<file path="config.mk">
export PLATFORM = asap7
export DESIGN_NAME = pipelined_adder
export DESIGN_NICKNAME = d
export VERILOG_FILES = /design/src/rtl/pipelined_adder_pkg.sv /design/src/rtl/pipe_add_slice.sv /design/src/rtl/pipelined_adder.sv
export SDC_FILE = /design/constraint.sdc
export NUM_CORES = 1
export LEC_CHECK = 0
export BUFFER_PORTS_ARGS = -buffer_cell BUFx2_ASAP7_75t_R
export CORE_ASPECT_RATIO = 0.9
export CORE_MARGIN = 0.75
export CORE_UTILIZATION = 54
export CORNER = WC
export DETAILED_ROUTE_END_ITERATION = 16
export PLACE_DENSITY = 0.78
export SETUP_SLACK_MARGIN = 10.0
export SLEW_MARGIN = 40
export SYNTH_ARGS = -nofsm -noshare
export SYNTH_HDL_FRONTEND = slang
export SYNTH_HIERARCHICAL = 1
export SYNTH_MINIMUM_KEEP_SIZE = 0
export SYNTH_SLANG_ARGS = --single-unit
</file>
<file path="constraint.sdc">
# times in ps, capacitances in fF
create_clock -name clk -period 516 [get_ports clk]
set_input_delay 25.8 -clock clk [delete_from_list [all_inputs] [get_ports clk]]
set_output_delay 25.8 -clock clk [all_outputs]
set_load 1 [all_outputs]
</file>
<file path="src/rtl/pipelined_adder_pkg.sv">
// Shared types and helpers for the sliced, pipelined adder/subtractor.
package pipelined_adder_pkg;

  typedef enum logic {OP_ADD = 1'b0, OP_SUB = 1'b1} op_e;

  // Widest result the clamp helper can describe; callers narrow it to N bits.
  localparam int SAT_MAX_W = 512;

  // Clamp pattern for an n-bit signed result: most negative if sign, else most positive.
  function automatic logic [SAT_MAX_W-1:0] sat_value(input logic sign, input int n);
    logic [SAT_MAX_W-1:0] v;
    v = '0;
    for (int i = 0; i < SAT_MAX_W; i++) begin
      if (i + 1 < n)       v[i] = ~sign;
      else if (i + 1 == n) v[i] = sign;
    end
    return v;
  endfunction

endpackage

</file>
<file path="src/rtl/pipe_add_slice.sv">
// One W-bit carry-chain slice with its stage register (load enable, async clear).
module pipe_add_slice #(
  parameter int W = 8
) (
  input  logic         clk,
  input  logic         rst_n,
  input  logic         i_en,
  input  logic [W-1:0] i_a,
  input  logic [W-1:0] i_b,
  input  logic         i_c,
  output logic [W-1:0] o_sum,
  output logic         o_c
);

  logic [W:0]   w_add;
  logic [W-1:0] r_sum;
  logic         r_c;

  assign w_add = {1'b0, i_a} + {1'b0, i_b} + {{W{1'b0}}, i_c};

  always_ff @(posedge clk or negedge rst_n) begin
    if (!rst_n) begin
      r_sum <= '0;
      r_c   <= 1'b0;
    end else if (i_en) begin
      r_sum <= w_add[W-1:0];
      r_c   <= w_add[W];
    end
  end

  assign o_sum = r_sum;
  assign o_c   = r_c;

endmodule

</file>
<file path="src/rtl/pipelined_adder.sv">
// N-bit add/sub split into STAGES carry slices, one per pipeline stage, with a
// global-stall valid/ready handshake, signed overflow detection and optional saturation.
module pipelined_adder #(
  parameter int N      = 32,
  parameter int STAGES = 4
) (
  input  logic         clk,
  input  logic         rst_n,
  input  logic         in_valid,
  output logic         in_ready,
  input  logic [N-1:0] A,
  input  logic [N-1:0] B,
  input  logic         Cin,
  input  logic         Op,
  input  logic         Sat,
  output logic         out_valid,
  input  logic         out_ready,
  output logic [N-1:0] Sum,
  output logic         Cout,
  output logic         Ovf
);
  import pipelined_adder_pkg::*;

  localparam int W = N / STAGES;

  op_e               w_op;
  logic              w_adv;
  logic              w_cin_eff;
  logic [N-1:0]      w_beff;
  logic [N-1:0]      w_raw;
  logic              w_ovf;

  logic [STAGES-1:0] r_vld;
  logic [STAGES-1:0] r_sat;
  logic [STAGES-1:0] r_amsb;
  logic [STAGES-1:0] r_bmsb;
  logic [N-1:0]      r_a  [STAGES];
  logic [N-1:0]      r_b  [STAGES];
  logic [N-1:0]      r_lo [STAGES];

  logic [N-1:0]      w_a_src [STAGES];
  logic [N-1:0]      w_b_src [STAGES];
  logic [N-1:0]      w_done  [STAGES];
  logic [W-1:0]      w_sq    [STAGES];
  logic [STAGES-1:0] w_c_src;
  logic [STAGES-1:0] w_co;

  assign w_op      = op_e'(Op);
  assign w_beff    = (w_op == OP_SUB) ? ~B : B;
  assign w_cin_eff = (w_op == OP_SUB) ? ~Cin : Cin;
  assign w_adv     = !r_vld[STAGES-1] || out_ready;
  assign in_ready  = w_adv;

  // Remaining operand bits are kept right-aligned, so every stage consumes bits [W-1:0].
  always_comb begin
    w_a_src[0] = A;
    w_b_src[0] = w_beff;
    w_c_src[0] = w_cin_eff;
    for (int k = 1; k < STAGES; k++) begin
      w_a_src[k] = r_a[k-1];
      w_b_src[k] = r_b[k-1];
      w_c_src[k] = w_co[k-1];
    end
    for (int k = 0; k < STAGES; k++) begin
      w_done[k]           = r_lo[k];
      w_done[k][k*W +: W] = w_sq[k];
    end
  end

  always_ff @(posedge clk or negedge rst_n) begin
    if (!rst_n) begin
      r_vld  <= '0;
      r_sat  <= '0;
      r_amsb <= '0;
      r_bmsb <= '0;
      for (int k = 0; k < STAGES; k++) begin
        r_a[k]  <= '0;
        r_b[k]  <= '0;
        r_lo[k] <= '0;
      end
    end else if (w_adv) begin
      r_vld[0]  <= in_valid;
      r_sat[0]  <= Sat;
      r_amsb[0] <= A[N-1];
      r_bmsb[0] <= w_beff[N-1];
      r_lo[0]   <= '0;
      for (int k = 1; k < STAGES; k++) begin
        r_vld[k]  <= r_vld[k-1];
        r_sat[k]  <= r_sat[k-1];
        r_amsb[k] <= r_amsb[k-1];
        r_bmsb[k] <= r_bmsb[k-1];
        r_lo[k]   <= w_done[k-1];
      end
      for (int k = 0; k < STAGES; k++) begin
        r_a[k] <= w_a_src[k] >> W;
        r_b[k] <= w_b_src[k] >> W;
      end
    end
  end

  for (genvar k = 0; k < STAGES; k++) begin : g_slice
    pipe_add_slice #(.W(W)) u_slice (
      .clk   (clk),
      .rst_n (rst_n),
      .i_en  (w_adv),
      .i_a   (w_a_src[k][W-1:0]),
      .i_b   (w_b_src[k][W-1:0]),
      .i_c   (w_c_src[k]),
      .o_sum (w_sq[k]),
      .o_c   (w_co[k])
    );
  end

  // Cout and Ovf always describe the unsaturated result.
  assign w_raw     = w_done[STAGES-1];
  assign w_ovf     = (r_amsb[STAGES-1] == r_bmsb[STAGES-1]) && (w_raw[N-1] != r_amsb[STAGES-1]);
  assign out_valid = r_vld[STAGES-1];
  assign Cout      = w_co[STAGES-1];
  assign Ovf       = w_ovf;
  assign Sum       = (r_sat[STAGES-1] && w_ovf) ? N'(sat_value(r_amsb[STAGES-1], N)) : w_raw;

endmodule

</file>
======== After elaboration in Yosys (flattened, before gate mapping) ========
Index checks and enable logic that the tools add are counted.
W data, S select, Z words.
storage, ports and cells
  output and inout port bits .............. 36
  bits in registers ....................... 196
operators by class
  mux-type cells .......................... 3
  reductions and logical operators ........ 4
  bitwise logic cells ..................... 3
  $add $sub $neg .......................... 8
  equal/unequal tests ..................... 2
operators with widths
  kind                 count
  $mux W32             2
  $add A8 B8 Y9        4
  $add A9 B1 Y9        4
  $not A32 Y32         1
  $logic_and A1 B1 Y1  2
  $not A1 Y1           2
  $eq A1 B1 Y1         1
  $logic_not A1 Y1     1
  $logic_or A1 B1 Y1   1
  $mux W1              1
  $ne A1 B1 Y1         1

======== Depth between registers and ports, before layout ========
Gate-level depths: netlist of the first run.
  word-level depth ........................ 4
  mapped depth ............................ 11
  mapped depth without buffers ............ 9

======== By module ========
The synthesis of the first run kept the hierarchy.
modules (own cells, without submodules)
  module           cells an instance  area each (sq um)  times used  seq. area each (sq um)
  pipelined_adder  690                106.288            1           58.378
  pipe_add_slice   84                 11.241             4           3.412

======== Worst setup path after synthesis of the first run ========
OpenSTA, ideal clock, no wires.
  path kind ............................... in2reg
  start point ............................. in Op
  end point ............................... reg g_slice[0].u_slice.r_sum[4]
  slack ................................... 9.3 ps
  library setup time ...................... 34.5 ps
  stages on the path ...................... 11
  buffers on the path ..................... 2
  arrival time ............................ 472.2 ps
  cells stage by stage .................... BUFx3 > BUFx2 > XOR2x2 > FAx1 > INVx1 > FAx1 > INVx1 > MAJx2 > MAJx2 > XOR2x2 > AO21x1
on the way
  cells in the longest elaborated chain, start to end .. 3
  elaborated cells between the ends (all ways) .. 4
  those cells by class .................... add/sub (2); mux (2)
ends and longest elaborated chain
  what                    line                   RTL
  start: declaration      pipelined_adder.sv:14  input logic Op,
  $mux W32                pipelined_adder.sv:49  assign w_beff = (w_op == OP_SUB) ? ~B : B;
  via w_beff[0]           pipelined_adder.sv:29  logic [N-1:0] w_beff;
  $add A8 B8 Y9           pipe_add_slice.sv:19   assign w_add = {1'b0, i_a} + {1'b0, i_b} + {{W{1'b0}}, i_c};
  $add A9 B1 Y9           pipe_add_slice.sv:19
  end signal: assignment  pipe_add_slice.sv:26   r_sum <= w_add[W-1:0];
  end: declaration        pipe_add_slice.sv:16   logic [W-1:0] r_sum;
The timed path passes the listed nets, and every way through them passes these cells.
A chain may end at the register's enable or synchronous reset.

======== Final worst setup path of the first run ========
  start point ............................. reg r_vld[3]
  end point ............................... reg r_a[105] in the netlist's numbering
on the way
  cells in the longest elaborated chain, start to end .. 2
ends and longest elaborated chain
  what                              line                   RTL
  start: declaration                pipelined_adder.sv:33  logic [STAGES-1:0] r_vld;
  start signal: indexed assignment  pipelined_adder.sv:88  r_vld[k] <= r_vld[k-1];
  $logic_not A1 Y1                  pipelined_adder.sv:51  assign w_adv = !r_vld[STAGES-1] || out_ready;
  $logic_or A1 B1 Y1                pipelined_adder.sv:51
  end signal: indexed assignment    pipelined_adder.sv:95  r_a[k] <= w_a_src[k] >> W;
  end: declaration                  pipelined_adder.sv:37  logic [N-1:0] r_a [STAGES];
No other way between the ends.

==> impl_metrics.env, run 1 <==
export IMPL_synth_comb_area_leader="compound AO/OA/AOI/OAI gates"
export IMPL_clk_latency_ps=128
export IMPL_ioPinCount=107
export IMPL_portBuffers=106
export IMPL_ys_types=31
export IMPL_grt_pass1_wl_um=4220
export IMPL_start_util=0.549
export IMPL_drt_m2_wl_um=998
export IMPL_worstSetupEndpointType="flip-flop"
export IMPL_num_rows=58
export IMPL_clock_path_buffers=2
export IMPL_antenna_left=0
export IMPL_setup_tns_ps=0
export IMPL_route_m3_wl_um=1250
export IMPL_ys_seq_area_frac=0.476
export IMPL_nNetsFinal=1523
export IMPL_wl_m4_um=236
export IMPL_grt_overflow=0
export IMPL_grt_max_degree=101
export IMPL_cap_violations=0
export IMPL_vias=10000
export IMPL_track_usage=0.0955
export IMPL_clock_root_buffer="BUFx4"
export IMPL_drt_wl_total_um=2530
export IMPL_ys_warn_count=36
export IMPL_core_um2=276
export IMPL_synth_compound_area_frac=0.190
export IMPL_rsz0062_at_grt="true"
export IMPL_die_w_um=19.1
export IMPL_power_mw=1.90
export IMPL_period_needed_ps=502
export IMPL_fin_skew_ps=9.96
export IMPL_start_kind="flip-flop"
export IMPL_synthAdderAreaFrac=0.0351
export IMPL_clk_pin_slew_worst_paths_ps=30
export IMPL_finalWeightedCongestion=0.541
export IMPL_synthSimpleGateAreaFrac=0.154
export IMPL_post_route_period_util=0.973
export IMPL_critPathKind="flip-flop to flip-flop"
export IMPL_synth_xor_area_frac=0.0732
export IMPL_yosysTopAreaCell="DFFASRHQNx1"
export IMPL_p_per_area_nw_per_um2=10300
export IMPL_worstPathArrival_ps=596
export IMPL_diodes=0
export IMPL_p_leak_nw=1680
export IMPL_area_delta_synth_final_pct=22.2
export IMPL_drc=0
export IMPL_drtIter0Drc=301
export IMPL_cts_buffers=17
export IMPL_clock_sinks=190
export IMPL_fin_cells=1573
export IMPL_dp_cells=1395
export IMPL_async_reset_ff_frac=1.00
export IMPL_synth_cells=1026
export IMPL_ys_ff_latch=190
export IMPL_tightest_slew_ps=170
export IMPL_slew_headroom=0.470
export IMPL_dp_hpwl_um=1720
export IMPL_post_route_util=0.671
export IMPL_syn_area_per_cell_um2=0.147
export IMPL_fmax_ghz=1.99
export IMPL_syn_area_um2=151
export IMPL_viasPerCell=6.37
export IMPL_die_area_um2=333
export IMPL_synth_top_flop_cell="DFFASRHQNx1"
export IMPL_die_h_um=17.4
export IMPL_finalSetupViolations=0
export IMPL_synth_common_cells="DFFASRHQNx1, INVx1, AO21x1, OA21x2, AND2x2"
export IMPL_worstPathMaxFanout=66
export IMPL_grt_pass1_vias=9284
export IMPL_ir_drop_v=0.00334
export IMPL_yosys_top_cells_area="DFFASRHQNx1, AO21x1, XOR2x2"
export IMPL_yosysTopAreaCellShare=0.476
export IMPL_cts_htree_levels=4
export IMPL_cts_tree="built"
export IMPL_first_pass_iters=3
export IMPL_status="finished clean"
export IMPL_hold_viol_final=0
export IMPL_hp_class="primary input to flip-flop"
export IMPL_wl_per_cell_um=1.61
export IMPL_final_layout_size_suffix_gt1_frac=0.421
export IMPL_slew_viol_final=0
export IMPL_synth_most_common_cell="DFFASRHQNx1"
export IMPL_crit_required_ps=610
final timing paths:
kind,from,endpoint,slack (ps),depth (start not counted)
hold / removal,B[20],r_b[108],4,5
setup reg to reg,r_vld[3],r_a[105],14,7
min in group asynchronous,rst_n,r_a[107],22,6
hold reg to reg,r_vld[2],r_vld[3],71,1
setup / recovery,r_vld[3],r_a[105],14,7
max in group asynchronous,rst_n,r_sat[0],375,7
metal layers:
| layer | track usage | part of all wire | vias to the layer above |
|---|---|---|---|
| M7 | 0 | 0 | - |
| M6 | 0 | 0 | 0 |
| M5 | 0.0157 | 0.015 | 0 |
| M4 | 0.0235 | 0.093 | 54 |
| M3 | 0.191 | 0.50 | 507 |
| M2 | 0.240 | 0.39 | 5540 |
| M1 | - | - | 3924 |
flip-flops by register name (all words and copies together), names as in the netlist:
signal and flops:
r_lo 48, r_vld 4, r_bmsb 4, r_a 45, r_amsb 4, g_slice.u_slice/o_c 4
r_sat 4, g_slice.u_slice/o_sum 32, r_b 45
worst max-delay path, cell delays in order, from the launching register on:
cell and delay (ps):
DFFASRHQNx1 109, NOR2x2 44, INVx11 32, BUFx24 63, BUFx5 88, NOR2x1 26
AO21x1 30, BUFx2 28
where the power goes:
| part | internal, mW | leakage [nW] | switching (mW) | total [mW] |
|---|---|---|---|---|
| clock network | 0.145 | 107 | 0.132 | 0.277 |
| registers | 0.564 | 476 | 0.0781 | 0.643 |
| logic | 0.537 | 1100 | 0.438 | 0.976 |
| total | 1.25 | 1680 | 0.648 | 1.90 |
repair_timing:
action | in CTS | in global routing
setup buffers | 0 | 3
endpoints found under the setup margin | 32 | 34
hold buffers | 133 | 9
endpoints found under the hold margin | 136 | 12
cell type report:
| class | count | area [um2] |
|---|---|---|
| clock inverter | 10 | 1.98 |
| timing repair buffer | 269 | 20.8 |
| sequential | 190 | 72.0 |
| tie | 190 | 8.31 |
| inverter | 125 | 5.61 |
| fill | 1367 | 90.8 |
| clock buffer | 22 | 4.27 |
| tap | 116 | 3.38 |
| multi-input combinational | 651 | 68.4 |
cells in the final DEF, fill, tap and decap left out, types with 58 or more instances in the layout:
cell	n
TIEHIx1	190
BUFx2	252
OA21x2	99
INVx1	124
DFFASRHQNx1	190
XOR2x2	65
NOR2x1	58
AO21x1	123
AND2x2	81
NAND2x1	64
kinds of logic after synthesis:
logic type,after synthesis
adders and majority gates,36
other,5
AOI/OAI and AO/OA,287
xor gates and xnor gates,69
buffers and inverters,180
DFF,190
and+or+nand+nor,259
metrics by stage:
step	cell area [um2]	hold WS, ps	setup WS [ps]
4_1_cts	183	0.352	15.2
5_1_grt	185	-0.0578	7.85
3_3_place_gp	167	54.6	38.7
6_report	185	3.85	13.7
3_5_place_dp	167	53.0	33.2
2_1_floorplan	159	-2.45	21.7
Power figures use the tool's default switching activity.
==> run 2: changes to the inputs <==
CORE_ASPECT_RATIO = not set   (was 0.9)
==> impl_metrics.env, run 2 (same netlist as run 1, synthesis figures left out) <==
export IMPL_status="finished clean"
export IMPL_worstSetupEndpointType="primary output"
export IMPL_vias=9851
export IMPL_final_layout_size_suffix_gt1_frac=0.420
export IMPL_crit_path_start="r_amsb[3]"
export IMPL_clkPwrFrac=0.143
export IMPL_clock_path_buffers=2
export IMPL_dp_hpwl_um=1660
export IMPL_setup_tns_ps=0
export IMPL_power_switching_uw=643
export IMPL_start_kind="flip-flop"
export IMPL_num_rows=61
export IMPL_core_um2=275
export IMPL_fmax_ghz=2.03
export IMPL_cts_buffers=17
export IMPL_p_leak_nw=1680
export IMPL_viasPerCell=6.25
export IMPL_reg_largest_list="r_lo x48, r_a x45, r_b x45"
export IMPL_num_fill_cells=1433
export IMPL_worstPathMaxFanout=16
export IMPL_period_needed_ps=493
export IMPL_ir_drop_v=0.00565
export IMPL_post_route_period_util=0.956
export IMPL_grt_pass1_vias=9111
export IMPL_grt_max_degree=92
export IMPL_fin_skew_ps=10.0
export IMPL_hold_viol_final=0
export IMPL_p_per_area_nw_per_um2=10200
export IMPL_cts_tree="built"
export IMPL_rsz0062_at_grt="true"
export IMPL_die_area_um2=333
export IMPL_ioPinCount=107
export IMPL_finalWeightedCongestion=0.551
export IMPL_clk_pin_slew_worst_paths_ps=31
export IMPL_drc=0
export IMPL_clock_root_buffer="BUFx4"
export IMPL_nNetsFinal=1521
export IMPL_internal_power_mw=1.23
export IMPL_fin_cells=1577
export IMPL_grt_overflow=0
export IMPL_ff_latch_area_um2=72.0
export IMPL_first_pass_iters=4
export IMPL_grt_pass1_wl_um=4170
export IMPL_cts_htree_levels=4
export IMPL_portBuffers=106
export IMPL_area_delta_synth_final_pct=21.9
export IMPL_regMostFlops="r_lo"
export IMPL_seq_power_share=0.343
export IMPL_clock_sinks=190
export IMPL_power_mw=1.88
export IMPL_multi_input_area_um2=68.4
export IMPL_crit_required_ps=490
export IMPL_worstPathArrival_ps=467
export IMPL_cap_violations=0
export IMPL_drtIter0Drc=243
export IMPL_dp_cells=1399
export IMPL_diodes=0
export IMPL_wl_per_cell_um=1.57
export IMPL_slew_headroom=0.456
export IMPL_track_usage=0.0953
export IMPL_clk_latency_ps=128
export IMPL_layout_commonest_cell="BUFx2"
export IMPL_finalSetupViolations=0
export IMPL_p_comb_frac=0.514
export IMPL_mostFrequentLayoutCells="BUFx2, DFFASRHQNx1, TIEHIx1, INVx1, AO21x1"
export IMPL_slew_viol_final=0
export IMPL_drt_wl_total_um=2480
export IMPL_hp_class="primary input to async pin"
export IMPL_post_route_util=0.671
export IMPL_whs_ps=2.32
export IMPL_die_h_um=18.2
export IMPL_tightest_slew_ps=174
export IMPL_reg2reg_from="r_b[64]"
export IMPL_die_w_um=18.2
export IMPL_antenna_left=0
export IMPL_critPathKind="flip-flop to primary output"
export IMPL_start_util=0.550
export IMPL_largest_reg_flops=48
export IMPL_p_sw_frac=0.342
run 2: worst paths after layout:
path	endpoint	slack, ps	cells past startpoint
setup reg to reg	g_slice[2].u_slice/o_sum[4]	47	9
setup / recovery	Sum[11]	23	5
hold reg to reg	r_vld[2]	74	1
hold / removal	r_a[107]	2	5
min in group clk	r_a[109]	4	5
max in group asynchronous	g_slice[0].u_slice/o_sum[1]	366	7
run 2: layer usage:
layer  part of all wire  wire (um)  vias up  global-route usage
M1                    -          -     3919                   -
M2                 0.40        985     5375               0.235
M3                 0.50       1240      493               0.194
M4                0.081        200       64              0.0218
M5                0.021         51        0              0.0185
M6                    0          0        0                   0
M7                    0          0        -                   0
run 2: stage by stage:
step                      area, um2  setup WS (ps)
after floorplan                 159           21.7
after global placement          167           36.7
after detailed placement        167           33.7
after CTS                       183           15.7
after global routing            184           7.07
final                           184           22.8
run 2: worst max-delay path, cell delays in order, from the launching register on:
cell         delay (ps)
DFFASRHQNx1         116
OR3x1                60
BUFx2                61
AO21x1               44
OA21x2               28
BUFx2                31
run 2: timing repair:
item                                   CTS  global route
hold buffers                           134             9
setup endpoints to repair               31            30
setup buffers                            0             1
endpoints found under the hold margin  162             9
run 2: layout make-up:
| cell class | instances | share of cell area |
|---|---|---|
| well taps | 122 | 0.0193 |
| tie cells | 190 | 0.0451 |
| multi-input cells | 651 | 0.371 |
| flip-flops and latches | 190 | 0.391 |
| clock buffers | 20 | 0.0214 |
| inverters | 125 | 0.0305 |
| repair buffers | 267 | 0.113 |
| clock inverters | 12 | 0.00886 |
run 2: power groups by stage:
stage	logic, mW	clock network, mW	registers (mW)
4_1_cts	0.965	0.270	0.646
2_1_floorplan	0.835	0	0.641
6_report	0.965	0.268	0.645
5_1_grt	1.02	0.282	0.655
3_3_place_gp	0.926	0	0.652
3_5_place_dp	0.937	0	0.654
==> run 3: changes to the inputs <==
BUFFER_PORTS_ARGS = not set   (was -buffer_cell BUFx2_ASAP7_75t_R)
CORE_UTILIZATION = 55   (was 54)
DONT_BUFFER_PORTS = 1   (was not set)
HOLD_SLACK_MARGIN = 10.0   (was not set)
PLACE_DENSITY = 0.76   (was 0.78)
SLEW_MARGIN = 10   (was 40)
==> impl_metrics.env, run 3 (same netlist as run 1, synthesis figures left out) <==
export IMPL_mostFrequentLayoutCells="BUFx2, DFFASRHQNx1, TIEHIx1, INVx1, AO21x1"
export IMPL_post_route_period_util=0.917
export IMPL_drtIter0Drc=197
export IMPL_critPathKind="flip-flop to flip-flop"
export IMPL_cpPeakStageDelay_ps=102
export IMPL_portBuffers=0
export IMPL_hold_viol_final=0
export IMPL_p_per_area_nw_per_um2=10100
export IMPL_clock_sinks=190
export IMPL_cap_violations=0
export IMPL_cts_tree="built"
export IMPL_antenna_left=0
export IMPL_crit_required_ps=634
export IMPL_start_util=0.556
export IMPL_track_usage=0.103
export IMPL_dp_hpwl_um=1610
export IMPL_rsz0062_at_grt="false"
export IMPL_period_needed_ps=473
export IMPL_die_w_um=18.1
export IMPL_cts_setup_buffers=0
export IMPL_start_kind="flip-flop"
export IMPL_tightest_slew_ps=239
export IMPL_first_pass_iters=4
export IMPL_seq_power_share=0.345
export IMPL_fin_skew_ps=9.68
export IMPL_clk_latency_ps=129
export IMPL_grt_overflow=0
export IMPL_worstSetupEndpointType="flip-flop"
export IMPL_final_layout_size_suffix_gt1_frac=0.422
export IMPL_clock_root_buffer="BUFx4"
export IMPL_grt_pass1_wl_um=4390
export IMPL_area_delta_synth_final_pct=21.9
export IMPL_clkPwrFrac=0.141
export IMPL_layout_commonest_cell="BUFx2"
export IMPL_die_area_um2=327
export IMPL_reg_largest_list="r_lo x48, r_a x45, r_b x45"
export IMPL_regMostFlops="r_lo"
export IMPL_wl_per_cell_um=1.69
export IMPL_ioPinCount=107
export IMPL_slew_headroom=0.253
export IMPL_p_sw_frac=0.351
export IMPL_drt_wl_total_um=2670
export IMPL_power_mw=1.86
export IMPL_p_comb_frac=0.514
export IMPL_regToRegSetupSlack_ps=43
export IMPL_grt_pass1_vias=9394
export IMPL_path_buf_inv=5
export IMPL_finalWeightedCongestion=0.543
export IMPL_num_rows=61
export IMPL_power_switching_uw=652
export IMPL_hp_class="primary input to flip-flop"
export IMPL_vias=10100
export IMPL_critical_path_cell_chain="NOR2x2 -> BUFx2 -> INVx11 -> BUFx3 -> NOR2x1 -> AO21x1 -> BUFx2 -> BUFx2"
export IMPL_cp_top_family="buffers and inverters"
export IMPL_cts_buffers=17
export IMPL_p_leak_nw=1660
export IMPL_diodes=0
export IMPL_viasPerCell=6.42
export IMPL_worstPathMaxFanout=47
export IMPL_status="finished clean"
export IMPL_internal_power_mw=1.21
export IMPL_drc=0
export IMPL_core_um2=272
export IMPL_worstPathArrival_ps=591
export IMPL_dp_cells=1294
export IMPL_critPathSlowestCell="DFFASRHQNx1"
export IMPL_fin_cells=1581
export IMPL_largest_reg_flops=48
export IMPL_nNetsFinal=1525
export IMPL_ir_drop_v=0.00808
export IMPL_die_h_um=18.1
export IMPL_whs_ps=17.3
export IMPL_grt_max_degree=111
export IMPL_finalSetupViolations=0
export IMPL_crit_top_cell="BUFx2"
export IMPL_cts_htree_levels=4
export IMPL_setup_tns_ps=0
export IMPL_slew_viol_final=0
export IMPL_clk_pin_slew_worst_paths_ps=27
export IMPL_clock_path_buffers=2
export IMPL_fmax_ghz=2.11
run 3: per-layer routing:
| metal | vias up | wire length, um | global-route usage |
|---|---|---|---|
| M4 | 80 | 204 | 0.0227 |
| M7 | - | 0 | 0 |
| M6 | 0 | 0 | 0 |
| M2 | 5622 | 1030 | 0.244 |
| M1 | 3927 | - | - |
| M5 | 0 | 63 | 0.0227 |
| M3 | 516 | 1370 | 0.215 |
run 3: path summary, 6_finish.rpt:
check                      startpoint  cells past startpoint       end
min reg2reg                  r_vld[1]                      1  r_vld[2]
min                             B[27]                      5  r_b[115]
max reg2reg                  r_vld[3]                      8  r_a[114]
max in group asynchronous       rst_n                      5   r_a[78]
min in group asynchronous       rst_n                      5  r_b[118]
max                          r_vld[3]                      8  r_a[114]
run 3: power by group through the flow:
stage               logic, mW  clock network [mW]  registers (mW)
floorplan               0.835                   0           0.641
global placement        0.865                   0           0.648
detailed placement      0.876                   0           0.650
CTS                     0.954               0.263           0.643
global route             1.01               0.275           0.651
finish                  0.957               0.262           0.642
run 3: layout make-up:
class | count | area, um2
fillers | 1354 | 87.8
flip-flops and latches | 190 | 72.0
multi-input cells | 651 | 68.4
repair buffers | 271 | 20.4
tie cells | 190 | 8.31
inverters | 125 | 5.61
well taps | 122 | 3.56
clock buffers | 17 | 3.37
clock inverters | 15 | 2.64
run 3: stage by stage:
stage,worst slack (ps),instance area [um2],util
finish,42.8,184,0.677
floorplan,21.7,159,-
detailed placement,56.6,159,0.586
CTS,19.7,184,0.676
global placement,65.0,159,0.586
global route,21.8,184,0.677
run 3: timing repair:
| item | in CTS | in global routing |
|---|---|---|
| setup endpoints to repair | 0 | 31 |
| endpoints found under the hold margin | 282 | 3 |
| hold buffers | 252 | 3 |
run 3: tightest hold or removal path, stage by stage:
cell and delay [ps]:
BUFx2 21, XOR2x2 39, BUFx2 26, AO21x1 28
BUFx2 27
